File: src/rtl/id_ex_stage.sv
//==============================================================================
// Module   : id_ex_stage
// Purpose  : ID/EX pipeline register for the RISC-V core. Captures decoded
//            fields, resolves source operands (EX > MEM > WB > register file),
//            inserts a one-cycle bubble on load-use and honours EX stall/flush.
// Revision : 1.0 - initial release
//==============================================================================
`default_nettype none

module id_ex_stage #(
    parameter int XLEN   = 32,
    parameter int CTRL_W = 12
) (
    input  logic              clk,
    input  logic              rst_n,
    // decode side
    input  logic              id_valid,
    input  logic [XLEN-1:0]   id_pc,
    input  logic [4:0]        id_rs1,
    input  logic [4:0]        id_rs2,
    input  logic [4:0]        id_rd,
    input  logic [XLEN-1:0]   id_imm,
    input  logic [CTRL_W-1:0] id_ctrl,
    input  logic              id_is_load,
    input  logic              id_we,
    // register file read data
    input  logic [XLEN-1:0]   reg_a,
    input  logic [XLEN-1:0]   reg_b,
    // forwarding sources
    input  logic              exr_valid,
    input  logic [XLEN-1:0]   exr_data,
    input  logic              mem_we,
    input  logic [4:0]        mem_rd,
    input  logic [XLEN-1:0]   mem_data,
    input  logic              wb_we,
    input  logic [4:0]        wb_rd,
    input  logic [XLEN-1:0]   wb_data,
    // downstream control
    input  logic              ex_stall,
    input  logic              ex_flush,
    // outputs
    output logic              id_stall,
    output logic              ex_valid,
    output logic [XLEN-1:0]   ex_pc,
    output logic [XLEN-1:0]   ex_imm,
    output logic [XLEN-1:0]   ex_rs1_val,
    output logic [XLEN-1:0]   ex_rs2_val,
    output logic [4:0]        ex_rd,
    output logic [CTRL_W-1:0] ex_ctrl,
    output logic              ex_is_load,
    output logic              ex_we
);

    logic            ex_fwd_en;
    logic            load_use;
    logic [XLEN-1:0] rs1_val;
    logic [XLEN-1:0] rs2_val;

    // Operand priority: x0, then youngest producer (EX), MEM, WB, register file.
    // The rd==0 case needs no explicit test: rs is nonzero whenever a match is tried.
    function automatic logic [XLEN-1:0] resolve(
        input logic [4:0]      rs,
        input logic [XLEN-1:0] rf_val,
        input logic            ex_en,
        input logic [4:0]      ex_dst,
        input logic [XLEN-1:0] ex_res,
        input logic            m_we,
        input logic [4:0]      m_rd,
        input logic [XLEN-1:0] m_data,
        input logic            w_we,
        input logic [4:0]      w_rd,
        input logic [XLEN-1:0] w_data
    );
        logic [XLEN-1:0] val;
        if (rs == 5'd0)                  val = '0;
        else if (ex_en && ex_dst == rs)  val = ex_res;
        else if (m_we && m_rd == rs)     val = m_data;
        else if (w_we && w_rd == rs)     val = w_data;
        else                             val = rf_val;
        return val;
    endfunction

    // Hazard detection, stall request and operand resolution.
    always_comb begin
        ex_fwd_en = ex_valid & ex_we & exr_valid & ~ex_is_load;
        load_use  = ex_valid & ex_is_load & ex_we & (ex_rd != 5'd0) & id_valid &
                    ((ex_rd == id_rs1) | (ex_rd == id_rs2));
        // Forced low while reset is asserted so decode is released together
        // with the cleared stage.
        id_stall  = rst_n & ~ex_flush & (ex_stall | load_use);
        rs1_val   = resolve(id_rs1, reg_a, ex_fwd_en, ex_rd, exr_data,
                            mem_we, mem_rd, mem_data, wb_we, wb_rd, wb_data);
        rs2_val   = resolve(id_rs2, reg_b, ex_fwd_en, ex_rd, exr_data,
                            mem_we, mem_rd, mem_data, wb_we, wb_rd, wb_data);
    end

    // Stage register: flush > stall hold > load-use bubble > capture.
    always_ff @(posedge clk or negedge rst_n) begin
        if (!rst_n) begin
            ex_valid   <= 1'b0;
            ex_pc      <= '0;
            ex_imm     <= '0;
            ex_rs1_val <= '0;
            ex_rs2_val <= '0;
            ex_rd      <= '0;
            ex_ctrl    <= '0;
            ex_is_load <= 1'b0;
            ex_we      <= 1'b0;
        end else if (ex_flush) begin
            ex_valid   <= 1'b0;
        end else if (ex_stall) begin
            ex_valid   <= ex_valid;
        end else if (load_use) begin
            ex_valid   <= 1'b0;
        end else begin
            ex_valid   <= id_valid;
            ex_pc      <= id_pc;
            ex_imm     <= id_imm;
            ex_rs1_val <= rs1_val;
            ex_rs2_val <= rs2_val;
            ex_rd      <= id_rd;
            ex_ctrl    <= id_ctrl;
            ex_is_load <= id_is_load;
            ex_we      <= id_we;
        end
    end

endmodule

`default_nettype wire

File: config.mk
export PLATFORM = ihp-sg13g2
export DESIGN_NAME = id_ex_stage
export DESIGN_NICKNAME = d
export VERILOG_FILES = /design/src/rtl/id_ex_stage.sv
export SDC_FILE = /design/constraint.sdc
export NUM_CORES = 1
export LEC_CHECK = 0
export BUFFER_PORTS_ARGS = -buffer_cell sg13g2_buf_2
export CORE_ASPECT_RATIO = 0.75
export CORE_MARGIN = 20
export CORE_UTILIZATION = 49
export DETAILED_ROUTE_END_ITERATION = 12
export GPL_TIMING_DRIVEN = 0
export HOLD_SLACK_MARGIN = 0.1
export PLACE_DENSITY = 0.83
export SYNTH_ARGS = -nofsm -noshare
export SYNTH_HDL_FRONTEND = slang
export SYNTH_SLANG_ARGS = --single-unit
File: constraint.sdc
create_clock -name clk -period 1.65 [get_ports clk]
set_input_delay 0.2475 -clock clk [delete_from_list [all_inputs] [get_ports clk]]
set_output_delay 0.2475 -clock clk [all_outputs]
set_load 0.01 [all_outputs]
==> results of run 1 <==
[kinds of logic after synthesis]
family	share of synthesized area, %
xor gates and xnor gates	3.01
and+or+nand+nor	8.58
buffers and inverters	6.77
DFF	50.1
muxes	18.4
AOI/OAI and AO/OA	13.1
[power groups by stage]
stage	Combinational, mW	Clock [mW]	Sequential (mW)
after floorplan	0.586	0	5.71
after global placement	1.53	0	5.64
after detailed placement	1.59	0	5.64
after CTS	1.75	4.24	5.62
after global routing	1.93	4.47	5.69
final	1.84	4.35	5.66
[cell type report]
type,count,area (µm²)
Buffer,59,969
Clock buffer,49,1500
Clock inverter,12,65.3
Fill cell,1081,6560
Inverter,2,10.9
Multi-Input combinational cell,506,6260
Sequential cell,148,7260
Timing Repair Buffer,579,5850
[synthesized netlist by cell type]
cell type / count / area [µm²]
a21oi_1: 65 / 590
a22oi_1: 65 / 705
and2_1: 97 / 880
and3_1: 4 / 50.8
and4_1: 2 / 29.0
buf_1: 18 / 131
buf_16: 6 / 272
buf_2: 11 / 99.8
buf_4: 11 / 160
buf_8: 13 / 307
dfrbpq_1: 148 / 7250
inv_1: 2 / 10.9
mux2_1: 147 / 2670
nand2_1: 3 / 21.8
nand3_1: 2 / 18.1
nor2_1: 7 / 50.8
nor2b_1: 5 / 45.4
nor3_1: 1 / 9.07
nor3_2: 2 / 32.7
nor4_1: 6 / 65.3
o21ai_1: 67 / 608
or3_1: 2 / 25.4
or4_1: 1 / 14.5
xnor2_1: 4 / 58.1
xor2_1: 26 / 377
[worst max-delay path: stages, from the launching register on]
cell and delay [ns]:
dfrbpq_2 0.21, xor2_1 0.12, nor3_2 0.13, a22oi_1 0.13, o21ai_1 0.12, buf_4 0.13, buf_8 0.09, buf_8 0.10
buf_8 0.09, buf_2 0.15, mux2_1 0.21
[stage by stage]
stage	util, %	setup TNS (ns)	instance area [µm²]	setup WS (ns)	total power, mW
final	77.0	0	21900	0.0403	11.9
after floorplan	-	0	14500	0.379	6.30
after CTS	76.7	0	21800	0.00973	11.6
after detailed placement	66.1	-40.95	18800	-0.500	7.23
after global placement	64.2	-91.79	18300	-0.821	7.17
after global routing	77.0	-0.00700	21900	-0.00700	12.1
[final timing paths]
| check | startpoint | to | slack (ns) | cells after the start |
|---|---|---|---|---|
| worst max-delay path | ex_rd[2]$_DFFE_PN0P_ | ex_pc[28]$_DFFE_PN0P_ | 0.04 | 10 |
| worst min-delay path | id_pc[3] | ex_pc[3]$_DFFE_PN0P_ | 0.11 | 2 |
| worst max register to register | ex_rd[2]$_DFFE_PN0P_ | ex_pc[28]$_DFFE_PN0P_ | 0.04 | 10 |
| worst min register to register | ex_imm[4]$_DFFE_PN0P_ | ex_imm[4]$_DFFE_PN0P_ | 0.32 | 1 |
| max in group asynchronous | rst_n | ex_pc[11]$_DFFE_PN0P_ | 0.28 | 6 |
| min in group asynchronous | rst_n | ex_imm[29]$_DFFE_PN0P_ | 0.25 | 2 |
[routing by layer]
layer   global-route usage (%)  up-vias  part of all wire [%]
Metal5                       0        -                 0.019
Metal4                    1.21        4                   5.4
Metal3                    26.9      434                    47
Metal2                    37.4     4204                    48
Metal1                       -     3968                     -
[flip-flops by register name, summed over array words and instances, names as in the netlist]
register	flops
ex_is_load	1
ex_we	1
ex_rs2_val	32
ex_ctrl	12
ex_valid	1
ex_imm	32
ex_rs1_val	32
ex_rd	5
ex_pc	32
[timing repair]
action | CTS | global route
setup endpoints to repair | 97 | 112
hold buffers | 84 | 0
pin swaps | 1 | 2
setup buffers | 0 | 1
endpoints found under the hold margin | 83 | 0
resized for setup | 21 | 18
==> results_dict.tcl, run 1 <==
set metrics [dict create \
    portBuffers 419 \
    vias 8610 \
    metal3WireLength_um 26700 \
    grt_usage_pct 16.1 \
    num-nets-final 1616 \
    overflow 0 \
    insertion_delay_ns 0.37 \
    path_clk_slew_ns 0.03 \
    ir_drop_mv 11.9 \
    fin_crit_ns 1.61 \
    yosys_warnings 1 \
    n_tap_cell 0 \
    end_kind "flip-flop" \
    seq_power_share_pct 47.8 \
    dp.cells 1209 \
    areaGrowthSynthToFinish_pct 51.3 \
    drt_first_pass_iters 5 \
    cts-root-buf "buf_8" \
    internal-power_mw 9.29 \
    wl_per_cell_um 41.8 \
    drv_fanout 1 \
    p_sw_mw 2.56 \
    metal4_length_um 3040 \
    worstSetupPathType "reg2reg" \
    layout_commonest_cell "buf_2" \
    rsz0062_at_grt "yes" \
    drt_wl_total_um 56700 \
    holdWs_ns 0.111 \
    period_share_pct 97.6 \
    p_sw_share_pct 21.6 \
    drcViolationCount 0 \
    grt_pass1_wl_um 79500 \
    clk_path_buf_depth 3 \
    initial_core_util_pct 50.9 \
    clkPwrFrac_pct 36.7 \
    first_iter_violations 784 \
    hold_path.class "in2reg" \
    globalplace.congestion 0.694 \
    num_antenna_cells 0 \
    finalClockSkew_ns 0.0144 \
    synth_cell_types 25 \
    wl_metal2_um 26900 \
    htreeDepth 5 \
    combPwrFrac_pct 15.5 \
    syn_area_per_cell_um2 20.3 \
    die_x_um 239 \
    synthCells 715 \
    critPathMaxFanout 8 \
    grt_pass1_vias 8933 \
    worst_pin_slew_ns 0.329 \
    cts.sink_count 148 \
    syn_area_um2 14500 \
    die_area_um2 45000 \
    postRouteAntennaNets 0 \
    cts_inserted_buffers 49 \
    antenna_found_initial 0 \
    syn_nets 986 \
    hold_violations 0 \
    crit_required_ns 1.89 \
    dp_hpwl_um 39500 \
    ys_ff_latch 148 \
    viasPerCell 6.35 \
    cts_tree "built" \
    drv_slew 0 \
    cp-start-kind "flip-flop" \
    die_h_um 189 \
    outcome "complete, but fails checks" \
    violations "fanout limit" \
    final_cell_mix "buf_2 (439), mux2_1 (147), dfrbpq_1 (144)" \
    p_leak_nw 645 \
    fin_cells 1355 \
    drive_gt1_share_pct 39.6 \
    setup_viol 0 \
    num_rows 38 \
    core_um2 28500 \
    arrival_ns 1.85 \
    grt_max_degree 17 \
    pin_count 420 \
    maxCapViolations 0 \
    slew_headroom_pct 86.9 \
    fmaxAchievable_ghz 0.621 \
    p_per_area_nw_per_um2 541 \
    ys_seq_area_share_pct 50.1 \
]
Power figures use the tool's default switching activity.
==> inputs of run 2 (changes only) <==
--- a/config.mk
+++ b/config.mk
@@ -10,7 +10,6 @@
 export CORE_MARGIN = 20
 export CORE_UTILIZATION = 49
 export DETAILED_ROUTE_END_ITERATION = 12
-export GPL_TIMING_DRIVEN = 0
 export HOLD_SLACK_MARGIN = 0.1
 export PLACE_DENSITY = 0.83
 export SYNTH_ARGS = -nofsm -noshare
==> run 2 against run 1 <==
Net effect:
- first-iteration DRC count is 10% higher
- combinational power hardly changed
- maximum frequency is 4.8% lower
- the run ends with fanout limit, setup timing unresolved
- die area stayed put
==> results_dict.tcl, run 2 (synthesized netlist as in run 1, its figures left out) <==
set metrics [dict create \
    num_rows 38 \
    p_per_area_nw_per_um2 543 \
    drt_first_pass_iters 5 \
    worst_pin_slew_ns 0.308 \
    critPathMaxFanout 8 \
    layout_commonest_cell "buf_2" \
    areaGrowthSynthToFinish_pct 51.3 \
    wl_per_cell_um 42.6 \
    metal4_length_um 4800 \
    outcome "complete, but fails checks" \
    drt_wl_total_um 57700 \
    cp-start-kind "flip-flop" \
    overflow 0 \
    arrival_ns 1.93 \
    num-nets-final 1615 \
    crit_family "buffers and inverters" \
    grt_pass1_vias 8827 \
    period_share_pct 102 \
    num_antenna_cells 0 \
    clk_path_buf_depth 3 \
    grt_usage_pct 15.4 \
    hold_violations 0 \
    rsz0062_at_grt "yes" \
    cts_inserted_buffers 49 \
    slew_headroom_pct 87.7 \
    portBuffers 419 \
    htreeDepth 5 \
    drive_gt1_share_pct 40.7 \
    fin_ws_ns -0.0408 \
    path_clk_slew_ns 0.03 \
    drcViolationCount 0 \
    p_leak_nw 657 \
    grt_pass1_wl_um 76200 \
    crit_path_frequent_cell "buf_8" \
    cp_slowest_cell "dfrbpq_2" \
    finalClockSkew_ns 0.0133 \
    first_iter_violations 865 \
    cts_tree "built" \
    final_cell_mix "buf_2 (451), mux2_1 (147), dfrbpq_1 (145)" \
    n_tap_cell 0 \
    crit_path_max_incr_delay_ns 0.21 \
    grt_max_degree 17 \
    globalplace.congestion 0.684 \
    metal3WireLength_um 25900 \
    drv_fanout 1 \
    die_x_um 239 \
    crit_required_ns 1.89 \
    worstSetupPathType "reg2reg" \
    vias 8989 \
    insertion_delay_ns 0.37 \
    fin_crit_ns 1.69 \
    fmaxAchievable_ghz 0.591 \
    fill_cells 1026 \
    worst-path-buf-inv 4 \
    violations "fanout limit, setup timing" \
    dp_hpwl_um 38100 \
    initial_core_util_pct 50.9 \
    finalSetupTns_ns -0.380 \
    pin_count 420 \
    cts.sink_count 148 \
    wl_metal2_um 26700 \
    path_cells "xor2_1 > nor3_2 > a22oi_1 > buf_1 > o21ai_1 > buf_4 > buf_8 > buf_8 > mux2_1" \
    viasPerCell 6.64 \
    drv_slew 0 \
    cts-root-buf "buf_8" \
    die_h_um 189 \
    end_kind "flip-flop" \
    postRouteAntennaNets 0 \
    die_area_um2 45000 \
    total_power_mw 11.9 \
    antenna_found_initial 0 \
    ir_drop_mv 16.9 \
    maxCapViolations 0 \
    rrSetupSlack_ns -0.04 \
    core_um2 28500 \
    setup_viol 23 \
    hold_path.class "in2reg" \
]
## run 2: worst reg2reg max path, stage by stage (launching register included)
cell	delay, ns
dfrbpq_2	0.21
xor2_1	0.14
nor3_2	0.17
a22oi_1	0.13
buf_1	0.09
o21ai_1	0.21
buf_4	0.21
buf_8	0.11
buf_8	0.10
mux2_1	0.20
## run 2: final timing paths
path | from | end | depth (start not counted)
setup / recovery | ex_rd[3]$_DFFE_PN0P_ | ex_ctrl[3]$_DFFE_PN0P_ | 9
hold / removal | mem_data[30] | ex_rs1_val[30]$_DFFE_PN0P_ | 4
setup reg to reg | ex_rd[3]$_DFFE_PN0P_ | ex_ctrl[3]$_DFFE_PN0P_ | 9
hold reg to reg | ex_imm[20]$_DFFE_PN0P_ | ex_imm[20]$_DFFE_PN0P_ | 1
max in group asynchronous | rst_n | ex_imm[7]$_DFFE_PN0P_ | 4
min in group asynchronous | rst_n | ex_rs1_val[8]$_DFFE_PN0P_ | 2
## run 2: per-stage QoR
step | utilization [%] | hold slack [ns] | worst slack, ns | std cells | cell area [µm²]
2_1_floorplan | - | 0.300 | 0.379 | 715 | 14500
3_5_place_dp | 65.9 | 0.309 | -0.0610 | 1202 | 18800
6_report | 76.9 | 0.140 | -0.0408 | 1354 | 21900
4_1_cts | 76.2 | 0.104 | 0.0131 | 1346 | 21700
5_1_grt | 76.9 | 0.114 | -0.0624 | 1354 | 21900
3_3_place_gp | 65.9 | 0.308 | 0.0727 | 1201 | 18800
## run 2: layer usage
layer   GRT usage, %  share of wire [%]
Metal4          1.56                8.3
Metal2          35.8                 46
Metal5             0               0.45
Metal3          25.3                 45
## run 2: timing repair
action	CTS	global route
gates resized for setup	3	19
setup endpoints to repair	1	20
hold buffers	83	2
endpoints found under the hold margin	82	2
pin swaps	0	11
cloned	0	0
setup buffers	0	6
## run 2: layout make-up
type / count / area (µm²) / area share (%)
Timing Repair Buffer: 637 / 6810 / 31.1
Sequential cell: 148 / 7260 / 33.1
Multi-Input combinational cell: 506 / 6270 / 28.6
Clock inverter: 12 / 65.3 / 0.298
Clock buffer: 49 / 1500 / 6.86
Inverter: 2 / 10.9 / 0.0497
## run 2: power breakdown
part | switching [mW] | internal, mW
sequential | 0.264 | 5.43
combinational | 0.894 | 0.963
clock | 1.45 | 2.90
total | 2.61 | 9.29
==> inputs of run 3 (changes only) <==
--- a/config.mk
+++ b/config.mk
@@ -5,11 +5,11 @@
 export SDC_FILE = /design/constraint.sdc
 export NUM_CORES = 1
 export LEC_CHECK = 0
-export BUFFER_PORTS_ARGS = -buffer_cell sg13g2_buf_2
-export CORE_ASPECT_RATIO = 0.75
+export ABC_AREA = 1
 export CORE_MARGIN = 20
-export CORE_UTILIZATION = 49
+export CORE_UTILIZATION = 64
 export DETAILED_ROUTE_END_ITERATION = 12
+export DONT_BUFFER_PORTS = 1
 export HOLD_SLACK_MARGIN = 0.1
 export PLACE_DENSITY = 0.83
 export SYNTH_ARGS = -nofsm -noshare
==> run 3 against run 2 <==
Net effect:
- the run still ends with fanout limit, setup timing unresolved
- utilization up 1.9 points
- sequential cell count unchanged
- setup slack better by 0.010 ns
- clock skew down 0.00072 ns
- via count up 19%
- total power down 5.3%
- die area down 7.0%
- maximum frequency up 0.62%
- routed wire length up 4.9%
- critical path type unchanged
==> results_dict.tcl, run 3 <==
set metrics [dict create \
    clk_path_buf_depth 3 \
    end_kind "flip-flop" \
    metal3WireLength_um 25700 \
    antenna_found_initial 0 \
    cts-root-buf "buf_8" \
    die_h_um 205 \
    synth.area.top_cells "dfrbpq_1 (42%), nand2_1 (13%), nand3_1 (7.2%)" \
    drv_fanout 1 \
    num_rows 42 \
    clkPwrFrac_pct 38.7 \
    dp_hpwl_um 37800 \
    cts_inserted_buffers 49 \
    violations "fanout limit, setup timing" \
    setup_viol 3 \
    fill_cells 956 \
    die_x_um 205 \
    r2r_start "ex_rd[0]$_DFFE_PN0P_" \
    grt_max_degree 120 \
    drive_gt1_share_pct 7.81 \
    grt_usage_pct 17.0 \
    worst_pin_slew_ns 0.276 \
    combPwrFrac_pct 9.5 \
    overflow 0 \
    fin_cells 1537 \
    p_sw_mw 2.47 \
    maxCapViolations 0 \
    yosys.area.top_type_share_pct 41.8 \
    num-nets-final 1798 \
    dp_slack_ns 0.0241 \
    period_share_pct 102 \
    drt_wl_total_um 60500 \
    synthTopCellsByCount "nand2_1 (323), inv_1 (158), dfrbpq_1 (148)" \
    first_iter_violations 1221 \
    ys_seq_area_share_pct 41.8 \
    final_cell_mix "nand2_1 (317), inv_1 (168), dfrbpq_1 (144)" \
    path_clk_slew_ns 0.04 \
    seq_power_share_pct 51.8 \
    globalplace.congestion 0.668 \
    fin_ws_ns -0.0303 \
    syn_area_um2 17400 \
    pin_count 420 \
    ys_ff_latch 148 \
    internal-power_mw 8.78 \
    hold_violations 0 \
    drt_first_pass_iters 5 \
    layout_commonest_cell "nand2_1" \
    fin_crit_ns 1.68 \
    drcViolationCount 0 \
    syn_area_per_cell_um2 13.4 \
    critPathMaxFanout 7 \
    n_tap_cell 0 \
    worstSetupPathType "reg2reg" \
    ir_drop_mv 12.9 \
    arrival_ns 1.89 \
    stdcell_area_um2 20600 \
    wl_per_cell_um 39.4 \
    r2r_end "ex_pc[17]$_DFFE_PN0P_" \
    wl_metal2_um 26600 \
    areaGrowthSynthToFinish_pct 18.4 \
    yosysTopAreaCell "dfrbpq_1" \
    p_per_area_nw_per_um2 548 \
    yosysMostFrequentCell "nand2_1" \
    insertion_delay_ns 0.38 \
    synthCells 1297 \
    drv_slew 0 \
    synth_cell_types 26 \
    cp-start-kind "flip-flop" \
    cts.sink_count 148 \
    die_area_um2 41900 \
    core_um2 26100 \
    crit_required_ns 1.86 \
    dp.cells 1355 \
    viasPerCell 6.95 \
    yosys_warnings 1 \
    holdWs_ns 0.0146 \
    p_leak_nw 545 \
    grt_pass1_vias 9599 \
    reg2reg_depth 11 \
    ys.flop_type "dfrbpq_1" \
    p_sw_share_pct 22.0 \
    grt_pass1_wl_um 78600 \
    dpl-instance-area_um2 16900 \
    syn_nets 1568 \
    htreeDepth 5 \
    hold_path.class "in2async" \
    metal4_length_um 7950 \
    outcome "complete, but fails checks" \
    slew_headroom_pct 89.0 \
    postRouteAntennaNets 0 \
    num_antenna_cells 0 \
    cts_tree "built" \
    vias 10682 \
    initial_core_util_pct 66.6 \
    fmaxAchievable_ghz 0.595 \
    rrSetupSlack_ns -0.03 \
    finalClockSkew_ns 0.0126 \
    portBuffers 0 \
]
[run 3: cell count changes after synthesis, sizes merged, moves of 14 or more]
cell    previous run  this run
nand2              3       328
inv                2       162
mux2             147         0
nand3              2       137
and2              97         0
nand2b             0        68
a22oi             65         0
nor2b              5        66
o21ai             67       118
nor2               7        47
buf               59        94
a21oi             65        99
xor2              26        12
[run 3: per-layer routing]
metal | part of all wire (%) | vias to the layer above | global-route usage (%)
Metal5 | 0.41 | - | 0
Metal3 | 43 | 1011 | 26.3
Metal2 | 44 | 4993 | 41.3
Metal4 | 13 | 24 | 2.19
Metal1 | - | 4654 | -
[run 3: how the worst max path moves through the flow]
stage / startpoint / endpoint / cells past startpoint
3_5_place_dp: ex_rd[3]$_DFFE_PN0P_ / ex_pc[3]$_DFFE_PN0P_ / 14
2_1_floorplan: id_rs1[0] / ex_ctrl[0]$_DFFE_PN0P_ / 12
6_report: ex_rd[0]$_DFFE_PN0P_ / ex_pc[17]$_DFFE_PN0P_ / 11
3_3_place_gp: ex_rd[1]$_DFFE_PN0P_ / ex_rs2_val[5]$_DFFE_PN0P_ / 11
4_1_cts: ex_rd[3]$_DFFE_PN0P_ / ex_pc[11]$_DFFE_PN0P_ / 14
5_1_grt: ex_rd[1]$_DFFE_PN0P_ / ex_pc[17]$_DFFE_PN0P_ / 11
[run 3: logic make-up (layout without fill, tap and decap cells)]
group,after synthesis,count (layout),share of synthesized area [%]
AOI/OAI and AO/OA,217,217,11.3
xor gates and xnor gates,20,20,1.67
buffers and inverters,256,496,14.6
DFF,148,148,41.8
and+or+nand+nor,656,656,30.7
[run 3: power groups by stage]
stage / Sequential, mW / Clock, mW / Combinational (mW)
2_1_floorplan: 5.67 / 0 / 0.666
3_3_place_gp: 5.82 / 0 / 0.702
3_5_place_dp: 5.82 / 0 / 0.738
4_1_cts: 5.79 / 4.20 / 0.924
5_1_grt: 5.86 / 4.49 / 1.15
6_report: 5.83 / 4.36 / 1.07
[run 3: what timing repair did]
action	CTS	global route
resized for setup	2	42
setup endpoints to repair	4	148
hold buffers	113	1
endpoints found under the hold margin	141	2
setup buffers	0	2
pin swaps	0	6
[run 3: area by class of cell]
class                   count  area (µm²)  area share [%]
clock buffers              49        1500            7.32
clock inverters            12        65.3           0.318
inverters                 162         896            4.36
multi-input cells         893        7610            37.0
flip-flops and latches    148        7260            35.3
repair buffers            273        3220            15.7
[run 3: through the flow]
stage                     utilization (%)  TNS [ns]  power, mW
after floorplan                         -         0       6.33
after global placement               64.9         0       6.52
after detailed placement             64.9         0       6.55
after CTS                            78.0         0       10.9
after global routing                 78.9     -1.28       11.5
final                                78.9   -0.0468       11.3
[run 3: worst max-delay path, cell delays in order (launching register included)]
cell      delay, ns
dfrbpq_2       0.25
xor2_1         0.14
nor2_2         0.11
nand3_1        0.16
nand2_2        0.06
nand2_2        0.06
nand3_1        0.09
buf_4          0.15
buf_1          0.17
buf_1          0.17
nand2_1        0.07
o21ai_1        0.09
